==> src/rtl/led_peripheral.sv <==
// rtl/led_peripheral.sv - memory-mapped LED pattern register with blink and PWM modulation
module led_peripheral #(
    parameter int NUM_LEDS = 8
) (
    input  logic                clk,
    input  logic                rst_n,
    input  logic                periph_rd_en_i,
    input  logic                periph_wr_en_i,
    input  logic [31:0]         periph_addr_i,
    input  logic [31:0]         periph_data_i,
    output logic [31:0]         periph_data_o,
    output logic [NUM_LEDS-1:0] leds_o
);

    localparam logic [1:0] ADDR_LED    = 2'd0;
    localparam logic [1:0] ADDR_CTRL   = 2'd1;
    localparam logic [1:0] ADDR_PERIOD = 2'd2;
    localparam logic [1:0] ADDR_DUTY   = 2'd3;

    logic [NUM_LEDS-1:0] led_reg;
    logic [1:0]          ctrl;
    logic [31:0]         blink_period;
    logic [7:0]          pwm_duty;
    logic [31:0]         blink_cnt;
    logic                blink_phase;
    logic [7:0]          pwm_cnt;

    logic [1:0] reg_sel;
    logic       wr_led;
    logic       wr_ctrl;
    logic       wr_period;
    logic       wr_duty;
    logic       blink_en;
    logic       pwm_en;
    logic       pwm_on;
    logic       led_gate;
    logic       unused_addr_bits;

    assign reg_sel   = periph_addr_i[3:2];
    assign wr_led    = periph_wr_en_i && (reg_sel == ADDR_LED);
    assign wr_ctrl   = periph_wr_en_i && (reg_sel == ADDR_CTRL);
    assign wr_period = periph_wr_en_i && (reg_sel == ADDR_PERIOD);
    assign wr_duty   = periph_wr_en_i && (reg_sel == ADDR_DUTY);

    assign blink_en  = ctrl[0];
    assign pwm_en    = ctrl[1];
    assign pwm_on    = (pwm_cnt < pwm_duty);
    assign led_gate  = (blink_phase | ~blink_en) & (pwm_on | ~pwm_en);

    assign unused_addr_bits = ^{periph_addr_i[31:4], periph_addr_i[1:0]};

    // Reads see the pre-write register value when rd and wr coincide.
    always_comb begin
        periph_data_o = 32'd0;
        if (periph_rd_en_i) begin
            case (reg_sel)
                ADDR_LED:    periph_data_o = 32'(led_reg);
                ADDR_CTRL:   periph_data_o = {30'd0, ctrl};
                ADDR_PERIOD: periph_data_o = blink_period;
                default:     periph_data_o = {24'd0, pwm_duty};
            endcase
        end
    end

    always_ff @(posedge clk or negedge rst_n) begin
        if (!rst_n) begin
            led_reg      <= '0;
            ctrl         <= 2'd0;
            blink_period <= 32'd0;
            pwm_duty     <= 8'd0;
        end else begin
            if (wr_led)    led_reg      <= periph_data_i[NUM_LEDS-1:0];
            if (wr_ctrl)   ctrl         <= periph_data_i[1:0];
            if (wr_period) blink_period <= periph_data_i;
            if (wr_duty)   pwm_duty     <= periph_data_i[7:0];
        end
    end

    // A CTRL or period write restarts the blink at the on-phase with the new settings.
    always_ff @(posedge clk or negedge rst_n) begin
        if (!rst_n) begin
            blink_cnt   <= 32'd0;
            blink_phase <= 1'b1;
        end else if (wr_ctrl || wr_period || !blink_en || (blink_period == 32'd0)) begin
            blink_cnt   <= 32'd0;
            blink_phase <= 1'b1;
        end else if (blink_cnt == blink_period - 32'd1) begin
            blink_cnt   <= 32'd0;
            blink_phase <= ~blink_phase;
        end else begin
            blink_cnt   <= blink_cnt + 32'd1;
        end
    end

    always_ff @(posedge clk or negedge rst_n) begin
        if (!rst_n) begin
            pwm_cnt <= 8'd0;
        end else begin
            pwm_cnt <= pwm_cnt + 8'd1;
        end
    end

    always_ff @(posedge clk or negedge rst_n) begin
        if (!rst_n) begin
            leds_o <= '0;
        end else begin
            leds_o <= led_reg & {NUM_LEDS{led_gate}};
        end
    end

endmodule

==> config.mk <==
export PLATFORM = asap7
export DESIGN_NAME = led_peripheral
export DESIGN_NICKNAME = d
export VERILOG_FILES = /design/src/rtl/led_peripheral.sv
export SDC_FILE = /design/constraint.sdc
export NUM_CORES = 1
export LEC_CHECK = 0
export BUFFER_PORTS_ARGS = -buffer_cell BUFx2_ASAP7_75t_R
export CELL_PAD_IN_SITES_DETAIL_PLACEMENT = 0
export CELL_PAD_IN_SITES_GLOBAL_PLACEMENT = 1
export CORE_MARGIN = 1
export CORE_UTILIZATION = 42
export CORNER = WC
export DETAILED_ROUTE_END_ITERATION = 10
export GPL_TIMING_DRIVEN = 0
export PLACE_DENSITY = 0.76
export SLEW_MARGIN = 20
export SYNTH_ARGS = -nofsm -noshare
export SYNTH_HDL_FRONTEND = slang
export SYNTH_SLANG_ARGS = --single-unit
==> constraint.sdc <==
# times in ps, capacitances in fF
create_clock -name clk -period 720 [get_ports clk]
set_clock_uncertainty 20 [all_clocks]
set_input_delay 108 -clock clk [delete_from_list [all_inputs] [get_ports clk]]
set_output_delay 108 -clock clk [all_outputs]
set_load 2 [all_outputs]
==> flow_summary_export.csv, run 1 <==
group,metric,value,unit
synthesis,yosys.area.top_type,"DFFASRHQNx1",
die,ios,108,
routing,avgViaCountPerCell,6.83,
global_route,grt_start_max_net_pins,46,
sta,hold_viol_final,0,
routing,num_vias,6369,
clocking,cts_root_buf,"BUFx4",
placed_design,place_inst,894,
worst_setup_path,path_max_fanout,10,
placed_design,gp_congestion,0.563,
die,die_w,16.5,um
final_layout,final_cell_count_no_fill,933,
sta,slew_headroom,54.8,%
clocking,cts_made_buffers,9,
worst_setup_path,cp_common_cell,"BUFx3",
sta,tns,0,ps
worst_setup_path,critical_path_buf_inv_count,3,
synthesis,synth.area.top_cells,"DFFASRHQNx1 (43%), NOR2x1 (9.0%), XNOR2x2 (7.5%)",
job,max-cap-violations,0,
synthesis,syn_area,87.8,um2
synthesis,synthFlopType,"DFFASRHQNx1",
final_layout,top_regs,"blink_cnt: 32 flops, blink_period: 32 flops",
synthesis,ys_seq_elements,99,
routing,postRouteAntennaNets,0,
clocking,htreeDepth,3,
pwr,irDropWorstVdd,0.00139,V
worst_setup_path,cpPeakStageDelay,90,ps
routing,dr.pass1.iters,4,
synthesis,async_flop_share,100,%
placed_design,hpwl,1490,um
pwr,p_sw_share,37.0,%
worst_setup_path,cp.arrival,786,ps
hold_path,hold_class,"in2reg",
global_route,grt_pass1_vias,6040,
clocking,path_clk_slew,47,ps
clocking,clock_latency,100,ps
pwr,internal-power,0.000195,W
synthesis,synth_top_area_share,42.7,%
worst_setup_path,cp-end-kind,"flip-flop",
final_layout,area_growth,20.5,%
worst_setup_path,start_kind,"flip-flop",
sta,drv_slew,0,
final_layout,fin_nets,890,
status,status,"complete, no violations",
pwr,power.switching,0.000115,W
pwr,p_clk_share,24.3,%
synthesis,yosysWarnings,1,
sta,max_freq,1410,MHz
global_route,gr-usage-all-layers,8.86,%
final_layout,drive_above_1_share,33.6,%
routing,drt_wl_total,1940,um
pwr,powerDensity,2940,nW/um2
sta,rsz0062_at_grt,"yes",
placed_design,preCtsSetupSlack,-57.6,ps
die,core_area,206,um2
worst_setup_path,critPathKind,"reg2reg",
routing,drc,0,
global_route,grt_pass1_wl,3040,um
worst_setup_path,cp_data_required_time,796,ps
final_layout,fin_area,106,um2
worst_setup_path,slowest_stage,"DFFASRHQNx1",
placed_design,placed_area,102,um2
sta,worst_pin_slew,145,ps
sta,setup_ws,10.0,ps
die,start_util,42.6,%
sta,setup_viol,0,
final_layout,utilization,51.3,%
synthesis,syn_avg_cell_area,0.144,um2
worst_setup_path,cp.depth,11,
pwr,p_seq_share,39.9,%
final_layout,antennaDiodeCount,0,
pwr,comb_power_share,35.8,%
sta,fin_crit_sh,98.6,%
synthesis,ys_seq_area_share,42.7,%
global_route,grt-ovfl-total,0,
worst_setup_path,worstPathCellList,"BUFx3 -> AND4x2 -> BUFx3 -> XNOR2x2 -> OR4x1 -> OR4x1 -> OR5x1 -> OR5x1 -> AND2x2 -> BUFx3 -> AND2x2",
worst_setup_path,cpLargestDelayFamily,"simple AND/OR/NAND/NOR gates",
clocking,cts_tree,"built",
sta,fin_crit,710,ps
clocking,cts_sinks,99,
die,die_h,16.5,um
die,row_count,53,
pwr,leakage,1040,nW
synthesis,yosysUniqueCellTypes,30,
hold_path,hold_path_depth,2,
routing,routedWlPerCell,2.08,um
die,die_area,271,um2
placed_design,port_buffers,76,
worst_setup_path,worstRegToRegCells,11,
routing,drt_iter0_markers,153,
clocking,clockBufferDepth,2,
synthesis,postSynthCellCount,612,
==> final timing paths <==
path	from	end	slack, ps
max	blink_period[0]	blink_cnt[29]	10
min	periph_data_i[24]	blink_period[24]	10
max reg2reg	blink_period[0]	blink_cnt[29]	10
min reg2reg	led_reg[7]	leds_o[7]	75
max in group asynchronous	rst_n	blink_phase	593
min in group asynchronous	rst_n	blink_period[13]	26
==> power by group through the flow <==
stage / Sequential [W] / Combinational [W] / Clock (W)
6_report: 0.000124 / 0.000111 / 0.0000754
5_1_grt: 0.000125 / 0.000117 / 0.0000795
4_1_cts: 0.000125 / 0.000108 / 0.0000762
3_5_place_dp: 0.000128 / 0.000106 / 0
3_3_place_gp: 0.000128 / 0.000104 / 0
2_1_floorplan: 0.000125 / 0.0000847 / 0
==> final cells by class <==
| cell class | count | area [um2] |
|---|---|---|
| inverters | 34 | 1.49 |
| plain buffers | 37 | 2.90 |
| clock inverters | 5 | 0.962 |
| repair buffers | 100 | 7.99 |
| multi-input cells | 442 | 46.3 |
| tie cells | 99 | 4.33 |
| clock buffers | 11 | 1.27 |
| fillers | 1090 | 101 |
| flip-flops and latches | 99 | 37.5 |
| well taps | 106 | 3.09 |
==> synthesized netlist by cell type (2+ instances only) <==
| cell type | count |
|---|---|
| DFFASRHQNx1 | 99 |
| NOR2x1 | 90 |
| AO21x1 | 54 |
| AND3x1 | 51 |
| XNOR2x2 | 41 |
| BUFx2 | 36 |
| INVx1 | 34 |
| NAND2x1 | 30 |
| AND4x1 | 25 |
| AND2x2 | 19 |
| OR3x1 | 19 |
| XOR2x2 | 19 |
| OA21x2 | 14 |
| OA211x2 | 13 |
| OR4x1 | 13 |
| OAI21x1 | 12 |
| AND5x1 | 8 |
| AOI21x1 | 7 |
| OR5x1 | 7 |
| OR2x2 | 6 |
| MAJx2 | 3 |
| NAND3x1 | 3 |
| OAI22x1 | 2 |
==> cell families after synthesis <==
kind of cell	after synthesis	synth area share, %
AO/OA/AOI/OAI	107	12.7
adder cells (fa/ha/maj)	3	0.448
XOR/XNOR	60	11.0
AND/OR/NAND/NOR	271	28.4
other	1	0.0498
buffers and inverters	71	4.78
flip-flops	99	42.7
==> routing by layer <==
layer	global-route usage, %	up-vias	part of all wire [%]	wire length [um]
M7	0	-	0	0
M6	0	0	0	0
M5	1.69	0	3.1	60
M4	2.68	73	7.4	143
M3	19.2	318	52	1020
M2	19.6	3560	37	719
M1	-	2418	-	-
==> through the flow <==
stage                     total power [W]  hold slack [ps]
after detailed placement         0.000234             77.6
after global placement           0.000232             74.8
after global routing             0.000321             4.27
after floorplan                  0.000210             45.2
final                            0.000311             10.4
after CTS                        0.000309             8.38
==> layout by cell type, fill, tap and decap left out, types with 7 or more instances in the layout <==
master and n:
AND2x2 19, AND3x1 50, AND4x1 21, AND5x1 8, AO21x1 54, AOI21x1 7
BUFx2 127, BUFx4 9, DFFASRHQNx1 99, INVx1 34, NAND2x1 30, NOR2x1 90
OA211x2 13, OA21x2 14, OAI21x1 12, OR3x1 19, OR4x1 12, OR5x1 7
TIEHIx1 99, XNOR2x2 41, XOR2x2 19
==> timing repair <==
action | CTS | global route
setup buffers | 7 | 13
resized for setup | 8 | 7
hold endpoints to repair | 12 | 0
pin swaps | 3 | 7
setup endpoints to repair | 22 | 22
gates cloned | 0 | 1
hold buffers | 2 | 0
Power figures use the tool's default switching activity.
==> run 2, diff against run 1 <==
Settings changed: REMOVE_ABC_BUFFERS from default to 1.
==> run 2 against run 1 <==
Total power hardly changed. Sequential power is 3% higher. Utilization hardly changed. Hold slack worse by 1.5 ps. Highest routed layer unchanged. Maximum frequency is 0.86% higher. Largest power group unchanged. Setup slack better by 6.1 ps. Wire length is 0.21% higher. Combinational power hardly changed.
==> flow_summary_export.csv, run 2 (synthesis results as in run 1) <==
group,metric,value,unit
final_layout,drive_above_1_share,33.3,%
final_layout,antennaDiodeCount,0,
routing,avgViaCountPerCell,7.03,
final_layout,final_cell_mix,"BUFx2 (114), DFFASRHQNx1 (99), TIEHIx1 (99), NOR2x1 (90), AO21x1 (54)",
worst_setup_path,slowest_stage,"DFFASRHQNx1",
sta,slew_headroom,34.6,%
pwr,power,0.000311,W
global_route,grt_pass1_wl,3020,um
sta,hold_viol_final,0,
worst_setup_path,path_max_fanout,7,
die,die_w,16.5,um
clocking,cts_sinks,99,
die,start_util,42.6,%
global_route,grt-ovfl-total,0,
clocking,cts_tree,"built",
die,die_h,16.5,um
sta,drv_slew,0,
global_route,grt_pass1_vias,6011,
placed_design,gp_congestion,0.556,
clocking,cts_root_buf,"BUFx4",
sta,max_freq,1420,MHz
placed_design,hpwl,1420,um
routing,routedWlPerCell,2.10,um
sta,worst_pin_slew,209,ps
sta,rsz0062_at_grt,"no",
worst_setup_path,cp.depth,8,
final_layout,utilization,51.3,%
worst_setup_path,start_kind,"flip-flop",
worst_setup_path,cp.arrival,758,ps
sta,setup_viol,0,
placed_design,place_inst,870,
worst_setup_path,worstPathCellList,"OR5x1 -> OR5x1 -> OR4x2 -> OR3x1 -> OR3x1 -> OR4x1 -> XOR2x2 -> AND3x1",
global_route,gr-usage-all-layers,8.89,%
clocking,cts_made_buffers,9,
final_layout,final_cell_count_no_fill,929,
worst_setup_path,cp-end-kind,"flip-flop",
routing,drt_wl_total,1950,um
worst_setup_path,critPathKind,"reg2reg",
sta,fin_crit,704,ps
clocking,clock_latency,103,ps
routing,drc,0,
hold_path,hold_class,"in2reg",
clocking,clockBufferDepth,2,
routing,dr.pass1.iters,3,
pwr,leakage,1050,nW
die,row_count,53,
clocking,htreeDepth,3,
final_layout,fin_nets,886,
worst_setup_path,worstRegToRegCells,8,
job,max-cap-violations,0,
worst_setup_path,endpoint,"blink_cnt[22]",
worst_setup_path,critical_path_buf_inv_count,0,
final_layout,area_growth,20.6,%
worst_setup_path,timing.reg2reg.setup_slack,16,ps
final_layout,fill_cells,1093,
worst_setup_path,cp_data_required_time,774,ps
die,die_area,271,um2
routing,postRouteAntennaNets,0,
pwr,powerDensity,2930,nW/um2
final_layout,top_regs,"blink_cnt: 32 flops, blink_period: 32 flops",
placed_design,port_buffers,77,
die,core_area,206,um2
routing,drt_iter0_markers,194,
sta,fin_crit_sh,97.8,%
worst_setup_path,cpPeakStageDelay,103,ps
worst_setup_path,critical_path.startpoint,"blink_cnt[4]",
routing,num_vias,6529,
global_route,grt_start_max_net_pins,44,
worst_setup_path,r2r_end,"blink_cnt[22]",
worst_setup_path,regToRegStartpoint,"blink_cnt[4]",
worst_setup_path,cpLargestDelayFamily,"simple AND/OR/NAND/NOR gates",
die,ios,108,
status,status,"complete, no violations",
clocking,path_clk_slew,50,ps
final_layout,final_common_cell,"BUFx2",
pwr,irDropWorstVdd,0.00116,V
[run 2: per-stage QoR]
stage                     instance area, um2  hold WS [ps]  TNS (ps)  worst slack (ps)
after floorplan                         89.4          45.2     -1992             -90.7
after global placement                  98.1          75.3    -13550              -318
final                                    106          8.87         0              16.1
after CTS                                105          4.64         0             0.356
after detailed placement                 100          76.7     -3986              -160
after global routing                     106         0.283         0              4.12
[run 2: worst min-delay path by stage]
stage                                  from                to  slack [ps]  depth (start not counted)
after floorplan                       rst_n       blink_phase          45                          0
after global placement           pwm_cnt[0]        pwm_cnt[0]          75                          0
after detailed placement         pwm_cnt[0]        pwm_cnt[0]          77                          0
after CTS                 periph_data_i[29]  blink_period[29]           5                          2
after global routing      periph_data_i[28]  blink_period[28]         0.3                          2
final                      periph_data_i[9]   blink_period[9]           9                          2
[run 2: metal layers]
metal / vias up / GRT usage [%] / wire [um]
M1: 2407 / - / -
M2: 3706 / 18.7 / 700
M3: 345 / 19.7 / 1050
M4: 71 / 2.03 / 127
M5: 0 / 2.70 / 74
M6: 0 / 0 / 0
M7: - / 0 / 0
[run 2: final cells by class]
| type | instances | area, um2 | share of cell area (%) |
|---|---|---|---|
| clock buffers | 9 | 0.919 | 0.867 |
| flip-flops and latches | 99 | 37.5 | 35.4 |
| inverters | 34 | 1.49 | 1.40 |
| multi-input cells | 441 | 46.2 | 43.7 |
| clock inverters | 7 | 1.20 | 1.13 |
| well taps | 106 | 3.09 | 2.92 |
| tie cells | 99 | 4.33 | 4.09 |
| repair buffers | 134 | 11.1 | 10.5 |
[run 2: repair_timing]
action	in CTS	in global routing
pin swaps	3	1
endpoints found under the hold margin	22	5
gates resized for setup	8	0
hold buffers	3	5
setup endpoints to repair	33	25
setup buffers	33	2
[run 2: where the power goes]
part	internal [W]	leakage, nW	switching [W]	total (W)
clock network	0.0000240	29.5	0.0000508	0.0000748
logic	0.0000565	800	0.0000505	0.000108
registers	0.000110	216	0.0000183	0.000128
